`src/rtl/lutram_fifo_pkg.sv`:
```
// lutram_fifo_pkg
// Shared sizing constants and the output-stage state type for the
// 64x8 distributed-RAM FIFO (lutram_fifo64x8) and its RAM (dpram64x8).
//   DEPTH : number of storage words
//   AW    : array address width
//   DW    : data width
//   CW    : occupancy counter width (holds 0..DEPTH)
// The output-stage state is only used when LUTRAM_FIFO_FWFT_EN is defined.
package lutram_fifo_pkg;

    localparam int DEPTH = 64;
    localparam int AW    = 6;
    localparam int DW    = 8;
    localparam int CW    = 7;

    typedef enum logic {
        STG_EMPTY = 1'b0,
        STG_VALID = 1'b1
    } stg_state_t;

endpackage

```
`src/rtl/dpram64x8.sv`:
```
// dpram64x8
// 64x8 distributed dual-port RAM: one synchronous write port, one
// combinational read port. No reset; contents are whatever was last written.
// Ports:
//   CLK   in  write clock
//   WE    in  write enable
//   WADDR in  write address
//   DI    in  write data
//   RADDR in  read address
//   DO    out read data (combinational from RADDR)
module dpram64x8
    import lutram_fifo_pkg::*;
(
    input  logic          CLK,
    input  logic          WE,
    input  logic [AW-1:0] WADDR,
    input  logic [DW-1:0] DI,
    input  logic [AW-1:0] RADDR,
    output logic [DW-1:0] DO
);

    logic [DW-1:0] mem [DEPTH];

    always_ff @(posedge CLK) begin
        if (WE) begin
            mem[WADDR] <= DI;
        end
    end

    assign DO = mem[RADDR];

endmodule

```
`src/rtl/lutram_fifo64x8.sv`:
```
// lutram_fifo64x8
// Synchronous 64-entry x 8-bit FIFO on a distributed RAM array.
// Handshake: a write is accepted when WR_EN && !FULL, a read when
// RD_EN && !EMPTY, both judged on the flag values present before the edge;
// a rejected request pulses OVERFLOW / UNDERFLOW for the following cycle.
// Optional macro LUTRAM_FIFO_FWFT_EN: first-word-fall-through mode, where a
// one-entry output stage presents the head word on DOUT whenever EMPTY = 0
// and RD_EN consumes it.
// Ports:
//   CLK, RST       clock, synchronous active-high reset
//   WR_EN, DIN     write request and data
//   FULL, ALMOST_FULL, OVERFLOW   write-side status
//   RD_EN, DOUT    read request and registered read data
//   EMPTY, ALMOST_EMPTY, UNDERFLOW read-side status
//   COUNT          occupancy 0..64 (includes the output stage in FWFT mode)
module lutram_fifo64x8
    import lutram_fifo_pkg::*;
#(
    parameter int ALMOST_FULL_THR  = 60,
    parameter int ALMOST_EMPTY_THR = 4
) (
    input  logic          CLK,
    input  logic          RST,
    input  logic          WR_EN,
    input  logic [DW-1:0] DIN,
    output logic          FULL,
    output logic          ALMOST_FULL,
    output logic          OVERFLOW,
    input  logic          RD_EN,
    output logic [DW-1:0] DOUT,
    output logic          EMPTY,
    output logic          ALMOST_EMPTY,
    output logic          UNDERFLOW,
    output logic [CW-1:0] COUNT
);

    localparam logic [CW-1:0] AF_THR   = CW'(ALMOST_FULL_THR);
    localparam logic [CW-1:0] AE_THR   = CW'(ALMOST_EMPTY_THR);
    localparam logic [CW-1:0] FULL_CNT = CW'(DEPTH);

    // One extra pointer bit so wr_ptr == rd_ptr unambiguously means the
    // array itself holds nothing (used by the FWFT refill logic).
    logic [AW:0]   wr_ptr;
    logic [AW:0]   rd_ptr;
    logic [DW-1:0] ram_do;
    logic          wr_acc;
    logic          rd_acc;
    logic          arr_pop;
    logic [CW-1:0] count_nxt;
    logic          empty_nxt;

    assign wr_acc = WR_EN && !FULL;

`ifdef LUTRAM_FIFO_FWFT_EN
    stg_state_t stg_state;
    stg_state_t stg_state_nxt;

    // The stage refills from the array whenever it is empty or its word is
    // being consumed this edge, provided the array has a word.
    assign rd_acc    = RD_EN && (stg_state == STG_VALID);
    assign arr_pop   = ((stg_state == STG_EMPTY) || rd_acc) && (wr_ptr != rd_ptr);
    assign stg_state_nxt = (arr_pop || (stg_state == STG_VALID && !rd_acc))
                         ? STG_VALID : STG_EMPTY;
    assign empty_nxt = (stg_state_nxt == STG_EMPTY);

    always_ff @(posedge CLK) begin
        if (RST) begin
            stg_state <= STG_EMPTY;
        end else begin
            stg_state <= stg_state_nxt;
        end
    end
`else
    assign rd_acc    = RD_EN && !EMPTY;
    assign arr_pop   = rd_acc;
    assign empty_nxt = (count_nxt == '0);
`endif

    assign count_nxt = COUNT + {{(CW-1){1'b0}}, wr_acc} - {{(CW-1){1'b0}}, rd_acc};

    dpram64x8 u_ram (
        .CLK   (CLK),
        .WE    (wr_acc),
        .WADDR (wr_ptr[AW-1:0]),
        .DI    (DIN),
        .RADDR (rd_ptr[AW-1:0]),
        .DO    (ram_do)
    );

    always_ff @(posedge CLK) begin
        if (RST) begin
            wr_ptr       <= '0;
            rd_ptr       <= '0;
            COUNT        <= '0;
            DOUT         <= '0;
            EMPTY        <= 1'b1;
            FULL         <= 1'b0;
            ALMOST_EMPTY <= 1'b1;
            ALMOST_FULL  <= 1'b0;
            OVERFLOW     <= 1'b0;
            UNDERFLOW    <= 1'b0;
        end else begin
            if (wr_acc) begin
                wr_ptr <= wr_ptr + 1'b1;
            end
            if (arr_pop) begin
                rd_ptr <= rd_ptr + 1'b1;
                DOUT   <= ram_do;
            end
            COUNT        <= count_nxt;
            EMPTY        <= empty_nxt;
            FULL         <= (count_nxt == FULL_CNT);
            ALMOST_EMPTY <= (count_nxt <= AE_THR);
            ALMOST_FULL  <= (count_nxt >= AF_THR);
            OVERFLOW     <= WR_EN && FULL;
            UNDERFLOW    <= RD_EN && !rd_acc;
        end
    end

endmodule

```
`config.mk`:
```
export PLATFORM = ihp-sg13g2
export DESIGN_NAME = lutram_fifo64x8
export DESIGN_NICKNAME = d
export VERILOG_FILES = /design/src/rtl/lutram_fifo_pkg.sv /design/src/rtl/dpram64x8.sv /design/src/rtl/lutram_fifo64x8.sv
export SDC_FILE = /design/constraint.sdc
export NUM_CORES = 1
export LEC_CHECK = 0
export ABC_CLOCK_PERIOD_IN_PS = 3100
export BUFFER_PORTS_ARGS = -buffer_cell sg13g2_buf_1
export CAP_MARGIN = 10
export CORE_ASPECT_RATIO = 0.75
export CORE_MARGIN = 24
export CORE_UTILIZATION = 35
export CTS_BUF_LIST = sg13g2_buf_16
export CTS_CLUSTER_SIZE = 6
export DETAILED_ROUTE_END_ITERATION = 16
export PLACE_DENSITY_LB_ADDON = 0.25
export SKIP_CTS_REPAIR_TIMING = 1
export SYNTH_ARGS = -nofsm -noshare
export SYNTH_HDL_FRONTEND = slang
export SYNTH_SLANG_ARGS = --single-unit
```
`constraint.sdc`:
```
create_clock -name CLK -period 3.1 [get_ports CLK]
set_clock_uncertainty 0.15 [all_clocks]
set_input_delay 0 -clock CLK [delete_from_list [all_inputs] [get_ports CLK]]
set_output_delay 0 -clock CLK [all_outputs]
set_load 0.005 [all_outputs]
```
==> results_tabular.tex, run 1 <==
\begin{tabular}{lr}
\hline
Metric & Value \\
\hline
\multicolumn{2}{l}{\textbf{STA}} \\
\quad Worst slew margin relative to its limit & 70.1\% \\
\quad Timing-limited maximum frequency & 0.428 GHz \\
\quad Transition at the pin with the smallest max-transition slack & 749 ps \\
\quad Post-layout minimum cycle time & 2330 ps \\
\quad Final Hold Viols & 0 \\
\quad Max Transition Viols Final & 0 \\
\quad Pins over their fanout limit & 1 \\
\quad Final-layout worst hold slack & 30.3 ps \\
\quad Setup TNS & 0 ps \\
\quad Setup repair after global routing missed its margin & no \\
\quad Final setup violation count & 0 \\
\quad Final period utilization & 75.3\% \\
\multicolumn{2}{l}{\textbf{Floorplanning}} \\
\quad Initial Utilization & 35.4\% \\
\quad Number of primary I/O pins & 33 \\
\quad Total die area & 0.172 sq mm \\
\quad Well tap count & 0 \\
\quad Std cell rows & 83 \\
\quad Die Span Y & 365 um \\
\quad Placeable core area & 0.133 sq mm \\
\quad Chip Width & 471 um \\
\multicolumn{2}{l}{\textbf{Global routing}} \\
\quad Maximum number of pins on one net before global-route repair & 17 \\
\quad GRT Resource Usage Total & 7.06\% \\
\quad Total gr overflow & 0 \\
\quad Antenna violations before repair & 0 \\
\quad Wire length of the first global-routing pass & 137000 um \\
\quad Global routing's busiest layer & Metal2 \\
\quad Metal2 Use GR & 15.2\% \\
\quad Grt Metal3 use & 13.1\% \\
\quad Metal4 layer usage reported by global route & 0.0728\% \\
\quad Number of global-route vias before repair & 17000 \\
\multicolumn{2}{l}{\textbf{Placement}} \\
\quad Number of cells after detailed placement & 2397 \\
\quad HPWL reported at the end of detailed placement & 69400 um \\
\quad Total cell area at the placement stage & 0.0507 sq mm \\
\quad RePlAce Congestion & 0.477 \\
\quad Buffers on Ports & 32 \\
\multicolumn{2}{l}{\textbf{Synthesis}} \\
\quad Post-Synthesis Cell Area & 0.0470 sq mm \\
\quad Avg Cell Area, Syn & 25.8 sq um \\
\quad Fraction of the yosys area taken by sequential cells & 56.8\% \\
\quad Yosys Warn Count & 1 \\
\quad Synth cell types & 33 \\
\quad Number of register bits inferred by synthesis & 545 \\
\quad Synthesized netlist cell count & 1826 \\
\multicolumn{2}{l}{\textbf{Drt}} \\
\quad Metal4 layer wire length in the routed design & 1460 um \\
\quad Antenna Violating Nets Remaining & 0 \\
\quad Total iterations of the first detailed-routing run & 4 \\
\quad Via count & 15200 \\
\quad Wire length on Metal3 & 47800 um \\
\quad WL/cell & 37.3 um \\
\quad Number of design-rule violations left by the first detailed-router iteration & 716 \\
\quad Number of remaining DRC errors & 0 \\
\quad Routed Metal2 length & 44600 um \\
\quad Via count normalized by instance count & 6.02 \\
\quad Detailed Route WL & 93900 um \\
\multicolumn{2}{l}{\textbf{Power}} \\
\quad P\_leak & 5160 nW \\
\quad Largest vdd supply drop & 0.0107 V \\
\quad Power density over cell area & 335 mW/mm\^{}2 \\
\multicolumn{2}{l}{\textbf{Worst setup path}} \\
\quad Nature of the critical path startpoint & register \\
\quad Required time at the endpoint of the critical path & 3180 ps \\
\quad Data arrival, critical path & 2410 ps \\
\quad Slack of the worst reg-to-reg path & 770 ps \\
\quad Critical path endpoint category & register \\
\quad Category of the critical setup timing path & register to register \\
\quad Crit Path Max Fanout & 8 \\
\multicolumn{2}{l}{\textbf{CTS}} \\
\quad CTS root buf & sg13g2\_buf\_16 \\
\quad CTS clock-pin slew for the worst setup and hold paths & 20 ps \\
\quad Clock network latency to the later pin of the worst-skew pair & 340 ps \\
\quad Clock sinks & 545 \\
\quad Clock tree from TritonCTS & done \\
\quad Maximum clock path buffer count & 3 \\
\quad CTS HTree Levels & 4 \\
\quad Total clock buffers created by CTS & 108 \\
\multicolumn{2}{l}{\textbf{Finish}} \\
\quad Most frequent cells in the layout & sg13g2\_mux2\_1 (577), sg13g2\_dfrbpq\_1 (545), sg13g2\_tiehi (545), sg13g2\_buf\_1 (228), sg13g2\_mux4\_1 (117) \\
\quad Post-route non-filler standard cell count & 2521 \\
\quad Diode count & 0 \\
\quad Most common library cell in the layout ignoring fill and taps & sg13g2\_mux2\_1 \\
\quad Cell area after layout & 0.0560 sq mm \\
\quad Layout Nets & 2529 \\
\quad Fraction of final layout cells sized beyond drive strength 1 & 5.20\% \\
\quad Layout fillers & 7555 \\
\quad Area added between synthesis and finish & 19.0\% \\
\multicolumn{2}{l}{\textbf{Outcome}} \\
\quad Violated checks & max-fanout violations \\
\quad Result of the run & finished with violations \\
\multicolumn{2}{l}{\textbf{Min path}} \\
\quad Worst hold path type & input port to register \\
\multicolumn{2}{l}{\textbf{Flow run}} \\
\quad Maximum Capacitance Violations & 0 \\
\hline
\end{tabular}
==> power breakdown <==
part | internal [W] | switching, W | total, W
clock network | 0.00528 | 0.00239 | 0.00767
registers | 0.00984 | 0.0000968 | 0.00994
logic | 0.000617 | 0.000517 | 0.00113
total | 0.0157 | 0.00300 | 0.0187
==> Yosys cell counts <==
cell type	n	share of area, %
sg13g2_or4_1	1	0.031
sg13g2_xnor2_1	12	0.37
sg13g2_mux2_1	577	22
sg13g2_inv_2	1	0.015
sg13g2_nand2b_1	22	0.42
sg13g2_o21ai_1	43	0.83
sg13g2_a21o_1	4	0.11
sg13g2_nor2b_1	10	0.19
sg13g2_and2_1	8	0.15
sg13g2_buf_1	87	1.3
sg13g2_or3_1	2	0.054
sg13g2_nor4_1	20	0.46
sg13g2_a21oi_1	16	0.31
sg13g2_tiehi	1	0.015
sg13g2_buf_8	8	0.40
sg13g2_dfrbpq_1	545	57
sg13g2_nor2_1	113	1.7
sg13g2_nor3_1	13	0.25
sg13g2_a22oi_1	7	0.16
sg13g2_mux4_1	117	9.5
sg13g2_or2_1	7	0.14
sg13g2_nor2_2	1	0.023
sg13g2_nand2_1	31	0.48
sg13g2_buf_2	89	1.7
sg13g2_nand3_1	18	0.35
sg13g2_and3_1	6	0.16
sg13g2_nand4_1	9	0.21
sg13g2_buf_4	32	0.99
sg13g2_a221oi_1	4	0.12
sg13g2_and4_1	4	0.12
sg13g2_inv_1	13	0.15
sg13g2_xor2_1	4	0.12
sg13g2_nor2b_2	1	0.027
==> metrics by stage <==
stage / power [W] / worst slack (ps) / utilization [%]
global placement: 0.0111 / 826 / 38.2
detailed placement: 0.0111 / 739 / 38.2
finish: 0.0187 / 765 / 42.2
floorplan: 0.0109 / 1630 / -
CTS: 0.0188 / 729 / 42.1
global route: 0.0192 / 542 / 42.2
==> cells by family (layout without fill, tap and decap cells) <==
kind of cell           Yosys count  after routing  synth area share [%]
other                            1            545                0.0154
AO/OA/AOI/OAI                   74             74                  1.53
XOR/XNOR                        16             16                 0.494
flip-flops                     545            545                  56.8
AND/OR/NAND/NOR                266            266                  4.82
buffers and inverters          230            381                  4.61
multiplexers                   694            694                  31.7
==> state kept, by name, indices dropped and copies added (netlist names) <==
name and count:
wr_ptr 6, DOUT 8, FULL 1, ALMOST_FULL 1, UNDERFLOW 1, ALMOST_EMPTY 1, rd_ptr 6, EMPTY 1
COUNT 7, u_ram.mem 512, OVERFLOW 1
==> final cells by class <==
cell class | count | area [sq um] | share of cell area [%]
Clock inverter | 1 | 5.44 | 0.00972
Tie cell | 545 | 3960 | 7.07
Multi-Input combinational cell | 1050 | 18100 | 32.4
Sequential cell | 545 | 26700 | 47.7
Clock buffer | 113 | 5130 | 9.16
Inverter | 14 | 78.0 | 0.139
Timing Repair Buffer | 253 | 1970 | 3.52
==> metal layers <==
layer / share of wire, % / up-vias
Metal1: - / 7963
Metal2: 48 / 7067
Metal3: 51 / 138
Metal4: 1.6 / 2
Metal5: 0.057 / -
==> critical path: stages, from the launching register on <==
cell	delay (ps)
sg13g2_dfrbpq_1	200
sg13g2_nand2b_1	260
sg13g2_nor2_1	320
sg13g2_nand3_1	470
sg13g2_nor2_1	550
sg13g2_mux2_1	260
==> worst paths after layout <==
kind                             start                to  depth (start not counted)
worst min-delay path            DIN[5]  u_ram.mem[34][5]                          2
worst min register to register   EMPTY         UNDERFLOW                          1
worst max register to register    FULL   u_ram.mem[6][5]                          5
worst max-delay path              FULL   u_ram.mem[6][5]                          5
(Power assumes the default switching activity.)
==> run 2, diff against run 1 <==
- ABC_CLOCK_PERIOD_IN_PS: 3100 -> 1890
- clock period: 3.1 -> 1.89 ns (I/O delays scaled with it)
==> run 2 against run 1 <==
The run still ends with max-fanout violations unresolved. Sequential cell count did not move. Register-to-register slack got worse by 660 ps. Maximum frequency up 31%. Setup slack worse by 660 ps. Global-route usage grew 0.19 points. Utilization grew 0.91 points. Largest power group unchanged. Final cell count up 3.1%. Combinational power is 73% higher.
==> results_tabular.tex, run 2 (synthesis results as in run 1) <==
\begin{tabular}{lr}
\hline
Metric & Value \\
\hline
\multicolumn{2}{l}{\textbf{STA}} \\
\quad Timing-limited maximum frequency & 0.559 GHz (was 0.428 GHz) \\
\quad Transition at the pin with the smallest max-transition slack & 379 ps (was 749 ps) \\
\quad Final worst setup slack & 103 ps (was 765 ps) \\
\quad Final period utilization & 94.6\% (was 75.3\%) \\
\quad Max Transition Viols Final & 0 (unchanged) \\
\quad Final Hold Viols & 0 (unchanged) \\
\quad Pins over their fanout limit & 1 (unchanged) \\
\quad Worst slew margin relative to its limit & 84.9\% (was 70.1\%) \\
\quad Final setup violation count & 0 (unchanged) \\
\quad Final-layout worst hold slack & 81.3 ps (was 30.3 ps) \\
\quad Setup repair after global routing missed its margin & no (unchanged) \\
\quad Post-layout minimum cycle time & 1790 ps (was 2330 ps) \\
\multicolumn{2}{l}{\textbf{Finish}} \\
\quad Diode count & 0 (unchanged) \\
\quad Fraction of final layout cells sized beyond drive strength 1 & 9.46\% (was 5.20\%) \\
\quad Max reg flops & 512 (unchanged) \\
\quad Most frequent cells in the layout & sg13g2\_mux2\_1 (577), sg13g2\_tiehi (545), sg13g2\_dfrbpq\_1 (544), sg13g2\_buf\_1 (194), sg13g2\_mux4\_1 (117) (was sg13g2\_mux2\_1 (577), sg13g2\_dfrbpq\_1 (545), sg13g2\_tiehi (545), sg13g2\_buf\_1 (228), sg13g2\_mux4\_1 (117)) \\
\quad Area added between synthesis and finish & 21.6\% (was 19.0\%) \\
\quad Final core area utilization & 43.1\% (was 42.2\%) \\
\quad Largest regs & u\_ram.mem: 512 flops, DOUT: 8 flops, COUNT: 7 flops (unchanged) \\
\quad Post-route non-filler standard cell count & 2600 (was 2521) \\
\quad Most common library cell in the layout ignoring fill and taps & sg13g2\_mux2\_1 (unchanged) \\
\quad Largest register by flop count & u\_ram.mem (unchanged) \\
\quad Layout Nets & 2608 (was 2529) \\
\multicolumn{2}{l}{\textbf{Global routing}} \\
\quad GRT Resource Usage Total & 7.25\% (was 7.06\%) \\
\quad Number of global-route vias before repair & 17200 (was 17000) \\
\quad Wire length of the first global-routing pass & 140000 um (was 137000 um) \\
\quad Antenna violations before repair & 0 (unchanged) \\
\quad Total gr overflow & 0 (unchanged) \\
\quad Maximum number of pins on one net before global-route repair & 17 (unchanged) \\
\multicolumn{2}{l}{\textbf{Placement}} \\
\quad Buffers on Ports & 32 (unchanged) \\
\quad HPWL reported at the end of detailed placement & 71100 um (was 69400 um) \\
\quad Number of cells after detailed placement & 2475 (was 2397) \\
\quad Worst Setup Slack post-DPL & -49.6 ps (was 739 ps) \\
\quad RePlAce Congestion & 0.481 (was 0.477) \\
\multicolumn{2}{l}{\textbf{Drt}} \\
\quad Metal4 layer wire length in the routed design & 1320 um (was 1460 um) \\
\quad Number of design-rule violations left by the first detailed-router iteration & 700 (was 716) \\
\quad Routed Metal2 length & 45500 um (was 44600 um) \\
\quad Via count normalized by instance count & 6.01 (was 6.02) \\
\quad Wire length on Metal3 & 49700 um (was 47800 um) \\
\quad WL/cell & 37.1 um (was 37.3 um) \\
\quad Detailed Route WL & 96500 um (was 93900 um) \\
\quad Via count & 15600 (was 15200) \\
\quad Number of remaining DRC errors & 0 (unchanged) \\
\quad Antenna Violating Nets Remaining & 0 (unchanged) \\
\quad Total iterations of the first detailed-routing run & 5 (was 4) \\
\multicolumn{2}{l}{\textbf{CTS}} \\
\quad Clock network latency to the later pin of the worst-skew pair & 350 ps (was 340 ps) \\
\quad CTS root buf & sg13g2\_buf\_16 (unchanged) \\
\quad CTS HTree Levels & 4 (unchanged) \\
\quad Clock tree from TritonCTS & done (unchanged) \\
\quad Maximum clock path buffer count & 3 (unchanged) \\
\quad CTS clock-pin slew for the worst setup and hold paths & 20 ps (about the same) \\
\quad Clock sinks & 545 (unchanged) \\
\quad Total clock buffers created by CTS & 108 (unchanged) \\
\multicolumn{2}{l}{\textbf{Outcome}} \\
\quad Violated checks & max-fanout violations (unchanged) \\
\quad Result of the run & finished with violations (unchanged) \\
\multicolumn{2}{l}{\textbf{Floorplanning}} \\
\quad Initial Utilization & 35.4\% (unchanged) \\
\quad Well tap count & 0 (unchanged) \\
\quad Placeable core area & 0.133 sq mm (unchanged) \\
\quad Die Span Y & 365 um (unchanged) \\
\quad Chip Width & 471 um (unchanged) \\
\quad Number of primary I/O pins & 33 (unchanged) \\
\quad Total die area & 0.172 sq mm (unchanged) \\
\quad Std cell rows & 83 (unchanged) \\
\multicolumn{2}{l}{\textbf{Power}} \\
\quad Overall power & 0.0308 W (was 0.0187 W) \\
\quad P\_leak & 5120 nW (was 5160 nW) \\
\quad Largest vdd supply drop & 0.00591 V (was 0.0107 V) \\
\quad Power density over cell area & 539 mW/mm\^{}2 (was 335 mW/mm\^{}2) \\
\multicolumn{2}{l}{\textbf{Worst setup path}} \\
\quad Top cell family by delay on the critical path & multiplexers (was simple AND/OR/NAND/NOR gates) \\
\quad Nature of the critical path startpoint & register (unchanged) \\
\quad Worst path slowest cell & sg13g2\_mux4\_1 (was sg13g2\_nor2\_1) \\
\quad Required time at the endpoint of the critical path & 1960 ps (was 3180 ps) \\
\quad Critical path endpoint category & register (unchanged) \\
\quad Data arrival, critical path & 1860 ps (was 2410 ps) \\
\quad Cell type with the highest occurrence count on the critical path & sg13g2\_mux4\_1 (was sg13g2\_nor2\_1) \\
\quad CP bufs+invs & 3 (was 0) \\
\quad Delay contributed by the slowest stage of the critical path & 320 ps (was 550 ps) \\
\quad Crit Path Max Fanout & 8 (unchanged) \\
\quad Category of the critical setup timing path & register to register (unchanged) \\
\quad Ordered cell list for the critical path & buf\_8 -> buf\_1 -> buf\_2 -> mux4\_1 -> mux4\_1 -> nand2\_1 -> and4\_1 -> nor4\_1 (was nand2b\_1 -> nor2\_1 -> nand3\_1 -> nor2\_1 -> mux2\_1) \\
\multicolumn{2}{l}{\textbf{Min path}} \\
\quad Worst hold path type & input port to register (unchanged) \\
\multicolumn{2}{l}{\textbf{Flow run}} \\
\quad Maximum Capacitance Violations & 0 (unchanged) \\
\hline
\end{tabular}
## run 2: cell count changes in the layout (fill, tap and decap cells not counted), sizes merged
| cell | delta |
|---|---|
| buf | +78 |
| dlygate4sd3 | +1 |
## run 2: stage by stage
step | setup TNS [ps] | area [sq um]
3_5_place_dp | -49.6 | 51800
4_1_cts | -54.5 | 57000
5_1_grt | 0 | 57200
3_3_place_gp | -57.2 | 51800
2_1_floorplan | 0 | 51000
6_report | 0 | 57200
## run 2: path summary, 6_finish.rpt
path	cells past startpoint	end	slack, ps	startpoint
max reg2reg	8	DOUT[5]	100	rd_ptr[0]
min reg2reg	2	DOUT[3]	150	DOUT[3]
min	3	UNDERFLOW	80	RD_EN
max	8	DOUT[5]	100	rd_ptr[0]
## run 2: routing by layer
layer | GRT usage [%] | vias up | share of wire [%]
Metal3 | 13.7 | 167 | 51
Metal5 | 0 | - | 0
Metal4 | 0.129 | 0 | 1.4
Metal2 | 15.3 | 7339 | 47
Metal1 | - | 8113 | -
## run 2: layout make-up
cell class                      count  area (sq um)
Multi-Input combinational cell   1050         18200
Tie cell                          545          3960
Sequential cell                   545         26700
Fill cell                        7473         75500
Clock buffer                      113          5130
Clock inverter                      1          5.44
Timing Repair Buffer              332          3160
Inverter                           14          78.0
## run 2: where the power goes
part           switching [W]  internal (W)  total (W)
clock network        0.00388       0.00866     0.0125
logic               0.000871       0.00109    0.00196
registers           0.000161        0.0161     0.0163
## run 2: tightest hold or removal path, cell delays in order
cell and delay [ps]:
sg13g2_dlygate4sd3_1 360, sg13g2_buf_1 90, sg13g2_and3_1 80
==> run 3, diff against run 2 <==
- ABC_AREA: default -> 1
==> run 3 against run 2 <==
The flow still finishes with violations (max-fanout violations). Sequential share of layout area down 0.78 points. Synthesized cell count rose by 62%. Sequential cell count unchanged. First-iteration DRC count grew 33%. Critical path depth up 4. Area after synthesis hardly changed. Clock-buffer cell count did not move. Utilization grew 0.68 points.
==> results_tabular.tex, run 3 <==
\begin{tabular}{lr}
\hline
Metric & Value \\
\hline
\multicolumn{2}{l}{\textbf{Drt}} \\
\quad Via count & 21500 (was 15600) \\
\quad Number of design-rule violations left by the first detailed-router iteration & 928 (was 700) \\
\quad Antenna Violating Nets Remaining & 0 (unchanged) \\
\quad Detailed Route WL & 107000 um (was 96500 um) \\
\quad Via count normalized by instance count & 5.62 (was 6.01) \\
\quad WL/cell & 28.1 um (was 37.1 um) \\
\quad Routed Metal2 length & 48800 um (was 45500 um) \\
\quad Number of remaining DRC errors & 0 (unchanged) \\
\quad Wire length on Metal3 & 56400 um (was 49700 um) \\
\quad Metal4 layer wire length in the routed design & 2230 um (was 1320 um) \\
\quad Total iterations of the first detailed-routing run & 5 (unchanged) \\
\multicolumn{2}{l}{\textbf{Global routing}} \\
\quad Wire length of the first global-routing pass & 161000 um (was 140000 um) \\
\quad GRT Resource Usage Total & 8.10\% (was 7.25\%) \\
\quad Number of global-route vias before repair & 22500 (was 17200) \\
\quad Maximum number of pins on one net before global-route repair & 17 (unchanged) \\
\quad Total gr overflow & 0 (unchanged) \\
\quad Antenna violations before repair & 0 (unchanged) \\
\multicolumn{2}{l}{\textbf{Worst setup path}} \\
\quad Ordered cell list for the critical path & inv\_1 -> buf\_8 -> buf\_8 -> buf\_1 -> nand2b\_1 -> nand3\_1 -> nand3\_1 -> nand3\_1 -> nand3\_1 -> nand3\_1 -> nand3\_1 -> nor2b\_1 (was buf\_8 -> buf\_1 -> buf\_2 -> mux4\_1 -> mux4\_1 -> nand2\_1 -> and4\_1 -> nor4\_1) \\
\quad Slack of the worst reg-to-reg path & 120 ps (was 100 ps) \\
\quad Endpoint of the most critical register-to-register path & DOUT[1] (was DOUT[5]) \\
\quad Data arrival, critical path & 1840 ps (was 1860 ps) \\
\quad Cell type with the highest occurrence count on the critical path & sg13g2\_nand3\_1 (was sg13g2\_mux4\_1) \\
\quad Number of cells on the worst reg-to-reg path & 12 (was 8) \\
\quad Delay contributed by the slowest stage of the critical path & 230 ps (was 320 ps) \\
\quad Worst path slowest cell & sg13g2\_dfrbpq\_2 (was sg13g2\_mux4\_1) \\
\quad Critical path endpoint category & register (unchanged) \\
\quad Crit Path Max Fanout & 8 (unchanged) \\
\quad Nature of the critical path startpoint & register (unchanged) \\
\quad Category of the critical setup timing path & register to register (unchanged) \\
\quad Launch instance of the worst register-to-register path & rd\_ptr[0] (unchanged) \\
\quad Required time at the endpoint of the critical path & 1960 ps (about the same) \\
\multicolumn{2}{l}{\textbf{CTS}} \\
\quad Clock tree from TritonCTS & done (unchanged) \\
\quad CTS clock-pin slew for the worst setup and hold paths & 20 ps (about the same) \\
\quad CTS root buf & sg13g2\_buf\_16 (unchanged) \\
\quad Clock network latency to the later pin of the worst-skew pair & 350 ps (about the same) \\
\quad Total clock buffers created by CTS & 108 (unchanged) \\
\quad Maximum clock path buffer count & 3 (unchanged) \\
\quad Clock sinks & 545 (unchanged) \\
\quad CTS HTree Levels & 4 (unchanged) \\
\multicolumn{2}{l}{\textbf{Min path}} \\
\quad Worst hold path type & input port to register (unchanged) \\
\quad Hold wc startpoint & DIN[3] (was RD\_EN) \\
\quad Number of cells on the worst hold path & 3 (unchanged) \\
\quad End of the worst hold path & u\_ram.mem[57][3] (was UNDERFLOW) \\
\multicolumn{2}{l}{\textbf{Finish}} \\
\quad Final core area utilization & 43.8\% (was 43.1\%) \\
\quad Fraction of final layout cells sized beyond drive strength 1 & 7.30\% (was 9.46\%) \\
\quad Layout fillers & 8033 (was 7473) \\
\quad Most frequent cells in the layout & sg13g2\_nand2\_1 (675), sg13g2\_o21ai\_1 (561), sg13g2\_tiehi (545), sg13g2\_dfrbpq\_1 (544), sg13g2\_buf\_1 (360) (was sg13g2\_mux2\_1 (577), sg13g2\_tiehi (545), sg13g2\_dfrbpq\_1 (544), sg13g2\_buf\_1 (194), sg13g2\_mux4\_1 (117)) \\
\quad Most common library cell in the layout ignoring fill and taps & sg13g2\_nand2\_1 (was sg13g2\_mux2\_1) \\
\quad Largest register by flop count & u\_ram.mem (unchanged) \\
\quad Diode count & 0 (unchanged) \\
\quad Layout Nets & 3830 (was 2608) \\
\quad Largest regs & u\_ram.mem: 512 flops, DOUT: 8 flops, COUNT: 7 flops (unchanged) \\
\quad Max reg flops & 512 (unchanged) \\
\quad Area added between synthesis and finish & 23.6\% (was 21.6\%) \\
\multicolumn{2}{l}{\textbf{STA}} \\
\quad Final setup violation count & 0 (unchanged) \\
\quad Max Transition Viols Final & 0 (unchanged) \\
\quad Post-layout minimum cycle time & 1770 ps (was 1790 ps) \\
\quad Timing-limited maximum frequency & 0.564 GHz (was 0.559 GHz) \\
\quad Setup TNS & 0 ps (unchanged) \\
\quad Final-layout worst hold slack & 36.4 ps (was 81.3 ps) \\
\quad Final Hold Viols & 0 (unchanged) \\
\quad Final period utilization & 93.9\% (was 94.6\%) \\
\quad Pins over their fanout limit & 1 (unchanged) \\
\quad Worst slew margin relative to its limit & 82.9\% (was 84.9\%) \\
\quad Setup repair after global routing missed its margin & yes (was no) \\
\quad Transition at the pin with the smallest max-transition slack & 428 ps (was 379 ps) \\
\multicolumn{2}{l}{\textbf{Placement}} \\
\quad HPWL reported at the end of detailed placement & 82100 um (was 71100 um) \\
\quad RePlAce Congestion & 0.485 (was 0.481) \\
\quad Buffers on Ports & 32 (unchanged) \\
\multicolumn{2}{l}{\textbf{Synthesis}} \\
\quad Synth cell types & 29 (was 33) \\
\quad Top cells by count, synth & sg13g2\_nand2\_1 (678), sg13g2\_o21ai\_1 (561), sg13g2\_dfrbpq\_1 (545), sg13g2\_nand3\_1 (341), sg13g2\_nand2b\_1 (194) (was sg13g2\_mux2\_1 (577), sg13g2\_dfrbpq\_1 (545), sg13g2\_mux4\_1 (117), sg13g2\_nor2\_1 (113), sg13g2\_buf\_2 (89)) \\
\quad Yosys top cell area share & 56.7\% (was 56.8\%) \\
\quad Fraction of the yosys area taken by sequential cells & 56.7\% (was 56.8\%) \\
\quad Synth area leader & sg13g2\_dfrbpq\_1 (unchanged) \\
\quad Yosys Warn Count & 1 (unchanged) \\
\quad Synthesized netlist cell count & 2957 (was 1826) \\
\quad Post-Synthesis Cell Area & 0.0470 sq mm (about the same) \\
\quad Avg Cell Area, Syn & 15.9 sq um (was 25.8 sq um) \\
\quad Prevailing post-synth register cell & sg13g2\_dfrbpq\_1 (unchanged) \\
\quad Leading cell type by number of instances after synthesis & sg13g2\_nand2\_1 (was sg13g2\_mux2\_1) \\
\quad Number of register bits inferred by synthesis & 545 (unchanged) \\
\quad Largest cells by area after synthesis & sg13g2\_dfrbpq\_1 (57\%), sg13g2\_o21ai\_1 (11\%), sg13g2\_nand2\_1 (10\%), sg13g2\_nand3\_1 (6.6\%), sg13g2\_nand2b\_1 (3.7\%) (was sg13g2\_dfrbpq\_1 (57\%), sg13g2\_mux2\_1 (22\%), sg13g2\_mux4\_1 (9.5\%), sg13g2\_nor2\_1 (1.7\%), sg13g2\_buf\_2 (1.7\%)) \\
\multicolumn{2}{l}{\textbf{Floorplanning}} \\
\quad Die Span Y & 366 um (was 365 um) \\
\quad Well tap count & 0 (unchanged) \\
\quad Initial Utilization & 35.4\% (about the same) \\
\quad Std cell rows & 83 (unchanged) \\
\quad Number of primary I/O pins & 33 (unchanged) \\
\quad Total die area & 0.172 sq mm (about the same) \\
\quad Placeable core area & 0.133 sq mm (about the same) \\
\quad Chip Width & 471 um (about the same) \\
\multicolumn{2}{l}{\textbf{Power}} \\
\quad P\_leak & 4980 nW (was 5120 nW) \\
\quad Combinational Power Share & 8.5\% (was 6.4\%) \\
\quad Switching share of total power & 18.6\% (was 15.9\%) \\
\quad Switching Power & 0.00592 W (was 0.00491 W) \\
\quad Sequential fraction of design power & 51.7\% (was 52.9\%) \\
\quad Overall power & 0.0317 W (was 0.0308 W) \\
\quad Largest vdd supply drop & 0.0158 V (was 0.00591 V) \\
\quad Share of power burned in the clock network & 39.8\% (was 40.7\%) \\
\quad Internal power & 0.0258 W (was 0.0259 W) \\
\quad Power density over cell area & 546 mW/mm\^{}2 (was 539 mW/mm\^{}2) \\
\multicolumn{2}{l}{\textbf{Outcome}} \\
\quad Result of the run & finished with violations (unchanged) \\
\quad Violated checks & max-fanout violations (unchanged) \\
\multicolumn{2}{l}{\textbf{Flow run}} \\
\quad Maximum Capacitance Violations & 0 (unchanged) \\
\hline
\end{tabular}
-- run 3: cell types whose count changed in the layout (fill, tap and decap cells not counted), moves of 52 or more --
cell / change
sg13g2_inv_1: +52
sg13g2_o21ai_1: +518
sg13g2_nand2b_1: +172
sg13g2_mux4_1: -117
sg13g2_a21oi_1: +100
sg13g2_nand2_1: +644
sg13g2_nand3_1: +323
sg13g2_mux2_1: -577
sg13g2_buf_1: +166
sg13g2_nor2_1: -85
-- run 3: critical path: cells and delay by family, from the launching register on --
family        cells  cell delay (ps)
flops             1              230
buf+inv           4              390
simple gates      8              880
-- run 3: area by class of cell --
cell class	instances	area [sq um]	area share, %
repair buffers	519	4650	7.99
multi-input cells	2029	17300	29.8
flip-flops and latches	545	26700	45.9
tie cells	545	3960	6.80
clock inverters	1	5.44	0.00936
inverters	70	394	0.677
clock buffers	113	5130	8.81
-- run 3: cells by family (layout without fill, tap and decap cells) --
family	count (synthesis)	count (layout)	share of synthesized area (%)
AOI/OAI and AO/OA	731	731	14.3
xor gates and xnor gates	8	8	0.247
buffers and inverters	382	703	6.43
DFF	545	545	56.7
other	1	545	0.0154
and+or+nand+nor	1290	1290	22.2
-- run 3: worst max-delay path by stage --
stage                          from      end  slack (ps)  cells past startpoint
after floorplan               EMPTY    EMPTY         550                     11
final                     rd_ptr[0]  DOUT[1]         120                     12
after global routing      rd_ptr[0]  DOUT[1]         -20                     12
after CTS                 rd_ptr[1]  DOUT[1]         -40                     11
after global placement    rd_ptr[1]  DOUT[1]         -40                     11
after detailed placement  rd_ptr[1]  DOUT[1]         -10                     11
-- run 3: power groups by stage --
| stage | clock network, W | logic [W] | registers, W |
|---|---|---|---|
| floorplan | 0 | 0.00172 | 0.0164 |
| global placement | 0 | 0.00265 | 0.0165 |
| detailed placement | 0 | 0.00265 | 0.0165 |
| CTS | 0.0127 | 0.00267 | 0.0164 |
| global route | 0.0132 | 0.00305 | 0.0164 |
| finish | 0.0126 | 0.00270 | 0.0164 |
-- run 3: per-layer routing --
layer	up-vias	global-route usage (%)	share of wire (%)
Metal5	-	0	0.030
Metal4	4	0.0801	2.1
Metal3	316	15.5	52
Metal2	9678	16.8	45
Metal1	11500	-	-
-- run 3: per-stage QoR --
stage | cell area [sq um] | setup slack [ps] | std cells
3_5_place_dp | 52700 | -10.3 | 3695
6_report | 58200 | 115 | 3822
3_3_place_gp | 52700 | -38.0 | 3695
4_1_cts | 57900 | -39.6 | 3809
5_1_grt | 58200 | -24.3 | 3822
2_1_floorplan | 51000 | 545 | 3501
